File: src/rtl/spi_counter_rx.sv
// spi_counter_rx
//   SPI (mode 0) slave receiver for the counter-to-display link. The sender
//   transmits a 16-bit count as two bytes, LSB byte first, each byte MSB-first.
//   This block reassembles the pair and presents it with a one-cycle strobe.
//   It also flags malformed frames: partial bytes and a missing MSB byte.
//
// Ports
//   clk      in   system clock (>= 4x sclk)
//   reset    in   asynchronous, active-high reset
//   sclk     in   SPI clock from master, asynchronous to clk
//   mosi     in   SPI data from master
//   cs_n     in   SPI chip select, active-low
//   o_data   out  last complete value {MSB byte, LSB byte}
//   o_valid  out  one-cycle pulse when o_data updates
//   o_err    out  one-cycle pulse on a partial byte or an MSB timeout
//   o_busy   out  high while an LSB byte is held and the MSB is pending
module spi_counter_rx #(
    parameter int SYNC_STAGES = 2,
    parameter int TIMEOUT_CYC = 100_000
) (
    input  logic        clk,
    input  logic        reset,
    input  logic        sclk,
    input  logic        mosi,
    input  logic        cs_n,
    output logic [15:0] o_data,
    output logic        o_valid,
    output logic        o_err,
    output logic        o_busy
);

    localparam int TW = (TIMEOUT_CYC > 2) ? $clog2(TIMEOUT_CYC) : 1;
    localparam logic [TW-1:0] TMO_LAST = TW'(TIMEOUT_CYC - 1);

    typedef enum logic {IDLE, RX_MSB} state_t;

    // ------------------------------------------------------------------
    // Input synchronizers and edge detection
    // ------------------------------------------------------------------
    logic [SYNC_STAGES-1:0] sclk_sync_q, mosi_sync_q, cs_sync_q;
    logic                   sclk_prev_q, cs_prev_q;
    logic                   sclk_s, mosi_s, cs_s;

    always_ff @(posedge clk or posedge reset) begin
        if (reset) begin
            sclk_sync_q <= '0;
            mosi_sync_q <= '0;
            cs_sync_q   <= '1;
            sclk_prev_q <= 1'b0;
            cs_prev_q   <= 1'b1;
        end else begin
            sclk_sync_q <= {sclk_sync_q[SYNC_STAGES-2:0], sclk};
            mosi_sync_q <= {mosi_sync_q[SYNC_STAGES-2:0], mosi};
            cs_sync_q   <= {cs_sync_q[SYNC_STAGES-2:0], cs_n};
            sclk_prev_q <= sclk_s;
            cs_prev_q   <= cs_s;
        end
    end

    assign sclk_s = sclk_sync_q[SYNC_STAGES-1];
    assign mosi_s = mosi_sync_q[SYNC_STAGES-1];
    assign cs_s   = cs_sync_q[SYNC_STAGES-1];

    logic sclk_rise, cs_rise, accept;
    assign sclk_rise = sclk_s & ~sclk_prev_q;
    assign cs_rise   = cs_s & ~cs_prev_q;
    // A rise coinciding with cs_n going high still counts: cs was low on the
    // previous cycle, so the bit is taken before the deselect is processed.
    assign accept    = sclk_rise & ~(cs_s & cs_prev_q);

    // ------------------------------------------------------------------
    // Bit assembly
    // ------------------------------------------------------------------
    logic [2:0] bit_cnt_q, bit_cnt_d;
    logic [7:0] shift_q, shift_d;
    logic       byte_done_q, byte_done_d;
    logic       abort_q, abort_d;

    always_comb begin
        bit_cnt_d   = bit_cnt_q;
        shift_d     = shift_q;
        byte_done_d = 1'b0;
        abort_d     = 1'b0;
        if (accept) begin
            shift_d = {shift_q[6:0], mosi_s};
            if (bit_cnt_q == 3'd7) begin
                bit_cnt_d   = 3'd0;
                byte_done_d = 1'b1;
            end else begin
                bit_cnt_d = bit_cnt_q + 3'd1;
            end
        end
        // Deselect mid-byte: drop the partial byte and abort the pair.
        if (cs_rise && bit_cnt_d != 3'd0) begin
            abort_d   = 1'b1;
            bit_cnt_d = 3'd0;
        end
    end

    always_ff @(posedge clk or posedge reset) begin
        if (reset) begin
            bit_cnt_q   <= '0;
            shift_q     <= '0;
            byte_done_q <= 1'b0;
            abort_q     <= 1'b0;
        end else begin
            bit_cnt_q   <= bit_cnt_d;
            shift_q     <= shift_d;
            byte_done_q <= byte_done_d;
            abort_q     <= abort_d;
        end
    end

    // ------------------------------------------------------------------
    // Pair tracking FSM. shift_q still holds the finished byte while
    // byte_done_q is high: the next accepted rise needs sclk to fall and
    // rise again, which takes at least two clk cycles.
    // ------------------------------------------------------------------
    state_t          state_q, state_d;
    logic [7:0]      lsb_q, lsb_d;
    logic [15:0]     data_q, data_d;
    logic            valid_q, valid_d;
    logic            err_q, err_d;
    logic [TW-1:0]   tmo_q, tmo_d;

    always_comb begin
        state_d = state_q;
        lsb_d   = lsb_q;
        data_d  = data_q;
        valid_d = 1'b0;
        err_d   = 1'b0;
        tmo_d   = tmo_q;
        case (state_q)
            IDLE: begin
                if (byte_done_q) begin
                    lsb_d   = shift_q;
                    state_d = RX_MSB;
                    tmo_d   = '0;
                end else if (abort_q) begin
                    err_d = 1'b1;
                end
            end
            RX_MSB: begin
                // Completion takes priority over timeout.
                if (byte_done_q) begin
                    data_d  = {shift_q, lsb_q};
                    valid_d = 1'b1;
                    state_d = IDLE;
                end else if (abort_q) begin
                    err_d   = 1'b1;
                    state_d = IDLE;
                end else if (accept) begin
                    tmo_d = '0;
                end else if (tmo_q == TMO_LAST) begin
                    err_d   = 1'b1;
                    state_d = IDLE;
                end else begin
                    tmo_d = tmo_q + 1'b1;
                end
            end
            default: state_d = IDLE;
        endcase
    end

    always_ff @(posedge clk or posedge reset) begin
        if (reset) begin
            state_q <= IDLE;
            lsb_q   <= '0;
            data_q  <= '0;
            valid_q <= 1'b0;
            err_q   <= 1'b0;
            tmo_q   <= '0;
        end else begin
            state_q <= state_d;
            lsb_q   <= lsb_d;
            data_q  <= data_d;
            valid_q <= valid_d;
            err_q   <= err_d;
            tmo_q   <= tmo_d;
        end
    end

    assign o_data  = data_q;
    assign o_valid = valid_q;
    assign o_err   = err_q;
    assign o_busy  = (state_q == RX_MSB);

endmodule

File: config.mk
export PLATFORM = asap7
export DESIGN_NAME = spi_counter_rx
export DESIGN_NICKNAME = d
export VERILOG_FILES = /design/src/rtl/spi_counter_rx.sv
export SDC_FILE = /design/constraint.sdc
export NUM_CORES = 1
export LEC_CHECK = 0
export BUFFER_PORTS_ARGS = -buffer_cell BUFx2_ASAP7_75t_R
export CORE_MARGIN = 1
export CORE_UTILIZATION = 38
export CORNER = WC
export DETAILED_ROUTE_END_ITERATION = 7
export GPL_TIMING_DRIVEN = 0
export PLACE_DENSITY = 0.66
export SLEW_MARGIN = 15
export SYNTH_ARGS = -nofsm -noshare
export SYNTH_HDL_FRONTEND = slang
export SYNTH_SLANG_ARGS = --single-unit
File: constraint.sdc
# times in ps, capacitances in fF
create_clock -name clk -period 840 [get_ports clk]
set_input_delay 126 -clock clk [delete_from_list [all_inputs] [get_ports clk]]
set_output_delay 126 -clock clk [all_outputs]
set_load 1 [all_outputs]
==> impl_metrics.ini, run 1 <==
[global_route]
use_m2_pct = 12.58
grt_util_all_layers_pct = 5.405
grt_max_degree = 29
busiest_layer = M2
m4_usage_pct = 1.357
grt_pass1_vias = 2509
grt_pass1_wl_mm = 1.132
grt-ovfl-total = 0
m3_usage_pct = 9.849

[hold_path]
hold_start = mosi
hold_class = primary input to register

[detailed_routing]
ant_nets = 0
drt-total-wl_um = 647
vias_per_cell = 5.832
vias = 2642
wl_per_cell_um = 1.428
dr.pass1.iters = 4
drc = 0
drt-initial-drc-count = 35

[sta]
skew_ps = 9.269
min_period_ps = 564.4
hold_viol_final = 0
slew_headroom_pct = 59.40
worst_pin_slew_ps = 129.9
setup_tns_ps = 0
finalSetupViolations = 0
rsz0062_at_grt = false
max_freq_ghz = 1.772
hold_slack_ps = 18.38
finalCritPeriodShare_pct = 67.19
slew_violations = 0

[floorplanning]
initial_utilization_pct = 38.59
coreArea_sq_um = 111.5
num_rows = 39
die_w_um = 12.64
io_pins = 24
die_height_um = 12.64
dieArea_sq_um = 159.7

[clocking]
max-clock-path-buffers = 2
tritoncts = done
cts.clk_slew.worst_paths_ps = 56
numCtsBuffers = 9
clock_latency_ps = 97
cts_setup_buffers = 0
cts.sinks = 65
clockRootBuffer = BUFx2
postCtsResizedCells = 0
htree_num_levels = 3
ctsHoldBuffers = 0

[finish]
fin_nets = 375
drive_gt1_share_pct = 32.53
area_delta_synth_final_pct = 20.61
n_antenna_cell = 0
final_cell_area_sq_um = 51.88
final_cell_count_no_fill = 453

[logic_synthesis]
synthTopCellsByArea = DFFASRHQNx1 (57%), AOI21x1 (5.2%), OAI21x1 (4.9%)
synth_seq_cells = 65
yosysSeqAreaShare_pct = 57.29
ys_types = 27
syn_inst = 270
syn_area_sq_um = 43.01
yosys_warnings = 1
synth_top_area_share_pct = 57.29
syn_area_per_cell_sq_um = 0.1593
synth_area_leader_cell = DFFASRHQNx1

[critical_path]
cpPeakStageDelay_ps = 131
ff2ff_path_depth = 7
cpMostUsedCell = OR3x2
worstSetupPathType = register to register
crit_end = tmo_q[15]$_DFFE_PP0P_
required_ps = 911
end_kind = register
cp_slowest_cell = DFFASRHQNx1
r2r_slack_ps = 276
crit_path_cell_trace = OR5x2, OR3x2, OR3x2, OR4x1, OAI21x1, OA211x2, BUFx6f
r2r_start = tmo_q[0]$_DFFE_PP0P_
reg2reg_to = tmo_q[15]$_DFFE_PP0P_
crit_arrival_ps = 636
start_kind = register
path_max_fanout = 7
crit_start = tmo_q[0]$_DFFE_PP0P_

[power_and_ir_drop]
max-vdd-ir-drop_mv = 0.8771
leakagePower_nw = 561.0
p_per_area_mw_per_mm2 = 2121
power_w = 0.0001100

[run_status]
status = finished clean

[place]
dp_cells = 437
place.gp.congestion = 0.5345
dpl.hpwl_um = 464.3
portBuffers = 23
placed_area_sq_um = 50.39

[flow_run]
drv_cap = 0
==> metal layers <==
layer | wire (um) | vias up | part of all wire, %
M1 | - | 1020 | -
M2 | 278 | 1503 | 43
M3 | 304 | 94 | 47
M4 | 35 | 25 | 5.4
M5 | 29 | 0 | 4.5
M6 | 0 | 0 | 0
M7 | 0 | - | 0
==> state kept, by name (all words and copies together) (netlist names), 2 cells and up <==
| name | count |
|---|---|
| shift_q | 8 |
| sclk_sync_q | 2 |
| cs_sync_q | 2 |
| tmo_q | 17 |
| mosi_sync_q | 2 |
| lsb_q | 8 |
| bit_cnt_q | 3 |
| o_data | 16 |
==> how the worst min path moves through the flow <==
stage / depth (start not counted) / slack, ps / endpoint
final: 1 / 18 / mosi_sync_q[0]$_DFF_PP0_
after global routing: 1 / 4 / mosi_sync_q[0]$_DFF_PP0_
after CTS: 1 / 14 / mosi_sync_q[0]$_DFF_PP0_
after detailed placement: 1 / 68 / mosi_sync_q[1]$_DFF_PP0_
after global placement: 1 / 67 / mosi_sync_q[1]$_DFF_PP0_
after floorplan: 1 / 67 / cs_sync_q[1]$_DFF_PP1_
==> synth_stat cells, drive strengths merged <==
| cell type | n |
|---|---|
| AND2 | 11 |
| AND3 | 15 |
| AND4 | 3 |
| AO21 | 1 |
| AO32 | 1 |
| AOI21 | 19 |
| BUF | 24 |
| DFFASRHQN | 65 |
| INV | 34 |
| NAND2 | 21 |
| NOR2 | 2 |
| OA21 | 17 |
| OA211 | 13 |
| OAI21 | 18 |
| OR2 | 8 |
| OR3 | 9 |
| OR4 | 4 |
| OR5 | 3 |
| TIEHI | 1 |
| XNOR2 | 1 |
==> worst max-delay path: cells and delay by family, from the launching register on <==
| family | cells | cell delay (ps) |
|---|---|---|
| and+or+nand+nor | 4 | 319 |
| DFF | 1 | 131 |
| AOI/OAI and AO/OA | 2 | 64 |
| buffers and inverters | 1 | 24 |
==> cell type report <==
cell class | count | area (sq um)
Fill cell | 576 | 59.57
Sequential cell | 65 | 24.64
Multi-Input combinational cell | 146 | 14.97
Tie cell | 65 | 2.843
Tap cell | 78 | 2.274
Timing Repair Buffer | 25 | 2.260
Buffer | 24 | 1.866
Inverter | 34 | 1.531
Clock buffer | 11 | 1.035
Clock inverter | 5 | 0.4520
==> cells in the final DEF, fill, tap and decap left out, types with 7 or more instances in the layout <==
cell type / count
AND2x2: 11
AND3x1: 14
AOI21x1: 19
BUFx2: 52
DFFASRHQNx1: 65
INVx1: 33
NAND2x1: 21
OA211x2: 13
OA21x2: 17
OAI21x1: 18
OR3x1: 7
TIEHIx1: 65
==> logic make-up (layout without fill, tap and decap cells) <==
group                  Yosys count  after routing  share of synthesized area (%)
buffers and inverters           58             99                          7.797
AO/OA/AOI/OAI                   69             69                          18.07
AND/OR/NAND/NOR                 76             76                          16.37
other                            1             65                         0.1017
XOR/XNOR                         1              1                         0.3729
flip-flops                      65             65                          57.29
==> per-stage QoR <==
step	setup slack (ps)	util (%)
final	275.6	46.55
after CTS	276.1	46.55
after global placement	174.2	44.65
after global routing	261.2	46.55
after floorplan	310.5	-
after detailed placement	287.7	45.21
==> where the power goes <==
| group | switching [W] | internal (W) |
|---|---|---|
| combinational | 0.00000558 | 0.00000432 |
| sequential | 0.00000429 | 0.0000498 |
| clock | 0.0000273 | 0.0000182 |
Power figures use the tool's default switching activity.
==> inputs of run 2 (changes only) <==
- ABC_AREA: not set -> 1
- PLACE_DENSITY: 0.66 -> 0.65
- clock period: 840 -> 520 ps (I/O delays scaled with it)
==> impl_metrics.ini, run 2 <==
[run_status]
status = finished clean

[global_route]
grt_util_all_layers_pct = 5.824
grt_max_degree = 28
grt_pass1_wl_mm = 1.367
grt-ovfl-total = 0
grt_pass1_vias = 2960

[place]
pre_cts_ws_ps = 75.00
dpl.hpwl_um = 580.1
portBuffers = 23
placed_area_sq_um = 57.80
place.gp.congestion = 0.5100

[logic_synthesis]
synth_flop_cell = DFFASRHQNx1
synth_seq_cells = 65
synth_commonest_cells = DFFASRHQNx1 (65), INVx1 (48), NOR2x1 (45), OAI21x1 (30), AO21x1 (29)
yosys_warnings = 1
yosysSeqAreaShare_pct = 49.04
synth_top_area_share_pct = 49.04
ys_async_sr_fraction_pct = 100.0
syn_inst = 337
yosysMostFrequentCell = DFFASRHQNx1
ys_types = 30
synthTopCellsByArea = DFFASRHQNx1 (49%), NOR2x1 (7.8%), OAI21x1 (7.0%)
syn_area_sq_um = 50.24
synth_area_leader_cell = DFFASRHQNx1
syn_area_per_cell_sq_um = 0.1491

[flow_run]
drv_cap = 0

[critical_path]
r2r_slack_ps = 69
worstSetupPathType = register to register
path_buf_inv = 2
crit_start = tmo_q[0]$_DFFE_PP0P_
crit_family = simple AND/OR/NAND/NOR gates
reg2reg_to = tmo_q[7]$_DFFE_PP0P_
start_kind = register
r2r_start = tmo_q[0]$_DFFE_PP0P_
cpPeakStageDelay_ps = 126
path_max_fanout = 10
ff2ff_path_depth = 9
end_kind = register
crit_cells = 9
cp_slowest_cell = DFFASRHQNx1
crit_arrival_ps = 508
required_ps = 577
crit_path_cell_trace = NOR2x2, AND2x2, NAND2x1, NOR3x1, OAI21x1, BUFx12f, BUFx12f, NAND2x2, OAI21x1

[clocking]
clockRootBuffer = BUFx4
max-clock-path-buffers = 2
cts.clk_slew.worst_paths_ps = 35
htree_num_levels = 3
tritoncts = done
cts.sinks = 65
clock_latency_ps = 91
numCtsBuffers = 9

[sta]
rsz0062_at_grt = false
timing.final.ws_setup_ps = 69.06
finalSetupViolations = 0
finalCritPeriodShare_pct = 86.72
min_period_ps = 450.9
slew_violations = 0
worst_pin_slew_ps = 108.1
max_freq_ghz = 2.218
hold_viol_final = 0
slew_headroom_pct = 66.23
skew_ps = 6.756

[finish]
final_cell_area_sq_um = 59.75
final_cell_mix = DFFASRHQNx1 (65), TIEHIx1 (65), INVx1 (47), NOR2x1 (45), BUFx2 (33)
n_antenna_cell = 0
fin_nets = 446
drive_gt1_share_pct = 24.89
regMostFlops = tmo_q
fin_util_pct = 46.02
area_delta_synth_final_pct = 18.92
largest_reg_flops = 17

[floorplanning]
die_w_um = 13.50
dieArea_sq_um = 182.2
io_pins = 24
num_rows = 42
die_height_um = 13.50
coreArea_sq_um = 129.8
initial_utilization_pct = 38.70

[detailed_routing]
dr.pass1.iters = 3
vias = 3049
wl_m4_um = 46
drc = 0
drt-initial-drc-count = 43
vias_per_cell = 5.753
wl_per_cell_um = 1.464
ant_nets = 0
wl_m2_um = 318
drt-total-wl_um = 776
m3WireLength_um = 393
route.top_layer_used = M5

[hold_path]
holdPathStages = 2
hold_class = primary input to register
min_to = mosi_sync_q[0]$_DFF_PP0_
hold_start = mosi

[power_and_ir_drop]
leakagePower_nw = 651.1
power_w = 0.0001911
max-vdd-ir-drop_mv = 1.524
p_per_area_mw_per_mm2 = 3198
run 2: changes by cell type in the layout (fill, tap and decap cells not counted), sizes merged, moves of 10 or more:
cell | before | now
INV | 39 | 58
NAND2 | 21 | 32
AO21 | 1 | 29
OA211 | 13 | 0
NOR2 | 2 | 49
AND3 | 15 | 5
OAI21 | 18 | 30
run 2: final cells by class:
class	instances	area [sq um]
plain buffers	13	1.764
clock buffers	11	1.196
clock inverters	5	0.4666
fillers	675	70.07
inverters	53	2.449
multi-input cells	205	21.39
flip-flops and latches	65	24.64
well taps	84	2.449
tie cells	65	2.843
repair buffers	29	2.552
run 2: power by group:
group	leakage [nW]	internal [W]	total, W	switching (W)
logic	493	0.00000996	0.0000218	0.0000114
clock network	27.8	0.0000364	0.0000820	0.0000456
registers	131	0.0000807	0.0000873	0.00000652
run 2: how the worst max path moves through the flow:
stage / endpoint
6_report: tmo_q[7]$_DFFE_PP0P_
4_1_cts: tmo_q[7]$_DFFE_PP0P_
3_5_place_dp: tmo_q[7]$_DFFE_PP0P_
2_1_floorplan: cs_prev_q$_DFF_PP1_
3_3_place_gp: cs_prev_q$_DFF_PP1_
5_1_grt: tmo_q[7]$_DFFE_PP0P_
run 2: cells by family (layout without fill, tap and decap cells):
family                 Yosys count  after routing  synth area share (%)
AO/OA/AOI/OAI                   84             84                 17.59
XOR/XNOR                         9              9                 2.902
buffers and inverters           66            111                 8.299
flip-flops                      65             65                 49.04
other                            1             65               0.08706
AND/OR/NAND/NOR                112            112                 22.08
run 2: layer usage:
metal  up-vias  global-route usage (%)
M1        1190                       -
M2        1738                   13.29
M3         100                   11.65
M4          21                   1.722
M5           0                   1.870
M6           0                       0
M7           -                       0
run 2: stage by stage:
step / std cells / hold slack (ps) / TNS, ps
after floorplan: 401 / 59.14 / 0
after global placement: 508 / 67.73 / -306.0
after detailed placement: 510 / 68.42 / 0
after CTS: 529 / 0.4648 / 0
after global routing: 530 / 3.749 / 0
final: 530 / 10.77 / 0
run 2: what timing repair did:
action,CTS,global route
setup buffers,0,0
hold buffers,3,1
gates resized for setup,0,0
hold endpoints to repair,3,11
run 2: worst register-to-register path: cells and delay by family (launching register included):
| family | cells | stage delay, ps |
|---|---|---|
| simple gates | 5 | 171 |
| flops | 1 | 126 |
| buf+inv | 2 | 76 |
| compound gates | 2 | 45 |
==> inputs of run 3 (changes only) <==
- CORE_UTILIZATION: 38 -> 40
- PLACE_DENSITY: 0.65 -> 0.68
==> impl_metrics.ini, run 3 (synthesis gave the netlist of run 2 again) <==
[run_status]
status = finished clean

[critical_path]
crit_path_cell_trace = NOR2x2, AND2x2, NAND2x1, NOR3x1, OAI21x1, BUFx12f, BUFx12f, NAND2x2, OAI21x1
required_ps = 577
cp_slowest_cell = DFFASRHQNx1
r2r_slack_ps = 70
end_kind = register
cpPeakStageDelay_ps = 127
crit_arrival_ps = 507
path_max_fanout = 10
start_kind = register
worstSetupPathType = register to register

[floorplanning]
coreArea_sq_um = 123.7
die_w_um = 13.21
die_height_um = 13.21
dieArea_sq_um = 174.4
io_pins = 24
initial_utilization_pct = 40.60
num_rows = 41

[finish]
regMostFlops = tmo_q
final_cell_area_sq_um = 59.82
regArea_sq_um = 24.64
multi_input_area_sq_um = 21.39
drive_gt1_share_pct = 24.89
largest_reg_flops = 17
final_cell_mix = DFFASRHQNx1 (65), TIEHIx1 (65), INVx1 (47), NOR2x1 (45), BUFx2 (32)
fin_nets = 446
area_delta_synth_final_pct = 19.06
fin_util_pct = 48.34
fillerInstances = 645
final_cell_count_no_fill = 528
n_antenna_cell = 0

[clocking]
tritoncts = done
clock_latency_ps = 92
cts.sinks = 65
postCtsResizedCells = 0
numCtsBuffers = 9
htree_num_levels = 3
cts.clk_slew.worst_paths_ps = 36
max-clock-path-buffers = 2
clockRootBuffer = BUFx4

[detailed_routing]
vias = 2997
dr.pass1.iters = 2
m3WireLength_um = 397
ant_nets = 0
wl_m2_um = 316
drt-initial-drc-count = 62
drt-total-wl_um = 772
wl_m4_um = 37
wl_per_cell_um = 1.462
vias_per_cell = 5.676
drc = 0

[place]
place.gp.congestion = 0.5154
portBuffers = 23
dp_cells = 508
dpl.hpwl_um = 588.7
placed_area_sq_um = 57.80

[sta]
worst_pin_slew_ps = 106.9
slew_headroom_pct = 66.60
slew_violations = 0
setup_tns_ps = 0
rsz0062_at_grt = false
max_freq_ghz = 2.224
finalSetupViolations = 0
skew_ps = 6.723
min_period_ps = 449.7
hold_viol_final = 0
finalCritPeriodShare_pct = 86.48

[global_route]
grt_max_degree = 32
grt_util_all_layers_pct = 5.911
grt_pass1_wl_mm = 1.365
grt-ovfl-total = 0
grt_pass1_vias = 3044

[power_and_ir_drop]
max-vdd-ir-drop_mv = 2.110
leakagePower_nw = 654.4
p_per_area_mw_per_mm2 = 3244
power_w = 0.0001941

[flow_run]
drv_cap = 0

[hold_path]
hold_class = primary input to register
-- run 3: routing by layer --
metal	up-vias	GRT usage [%]	part of all wire, %
M1	1190	-	-
M2	1692	12.93	41
M3	89	12.37	51
M4	26	1.333	4.8
M5	0	2.296	2.7
M6	0	0	0
M7	-	0	0
-- run 3: cell type report --
cell class / count / share of cell area [%]
buffer: 13 / 2.949
clock buffer: 10 / 1.877
clock inverter: 6 / 1.024
inverter: 53 / 4.095
multi-input combinational: 205 / 35.75
sequential: 65 / 41.19
tap: 82 / 3.997
tie: 65 / 4.753
timing repair buffer: 29 / 4.363
-- run 3: power by group --
part | leakage, nW | total [W] | switching (W) | internal [W]
logic | 494 | 0.0000221 | 0.0000115 | 0.0000101
clock network | 29.7 | 0.0000846 | 0.0000480 | 0.0000365
registers | 131 | 0.0000873 | 0.00000661 | 0.0000806
total | 654 | 0.000194 | 0.0000662 | 0.000127
-- run 3: final timing paths --
kind | from | to | cells after the start
max | tmo_q[0]$_DFFE_PP0P_ | tmo_q[2]$_DFFE_PP0P_ | 9
min | sclk | sclk_sync_q[0]$_DFF_PP0_ | 2
max reg2reg | tmo_q[0]$_DFFE_PP0P_ | tmo_q[2]$_DFFE_PP0P_ | 9
min reg2reg | sclk_sync_q[0]$_DFF_PP0_ | sclk_sync_q[1]$_DFF_PP0_ | 1
max in group asynchronous | reset | o_valid$_DFF_PP0_ | 5
min in group asynchronous | reset | cs_sync_q[0]$_DFF_PP1_ | 3
-- run 3: repair_timing --
| item | 4_1_cts | 5_1_grt |
|---|---|---|
| endpoints found under the hold margin | 10 | 0 |
| hold buffers | 4 | 0 |
| setup buffers | 0 | 0 |
-- run 3: worst max-delay path, delay by kind of cell (launching register included) --
family	cells	cell delay, ps
simple gates	5	164
buf+inv	2	71
compound gates	2	44
flops	1	127
-- run 3: stage by stage --
| stage | hold WS [ps] | worst slack, ps |
|---|---|---|
| global placement | 67.78 | -102.0 |
| finish | 8.342 | 70.29 |
| global route | 1.915 | 52.76 |
| CTS | 5.804 | 72.30 |
| detailed placement | 68.42 | 79.25 |
| floorplan | 59.14 | 38.47 |
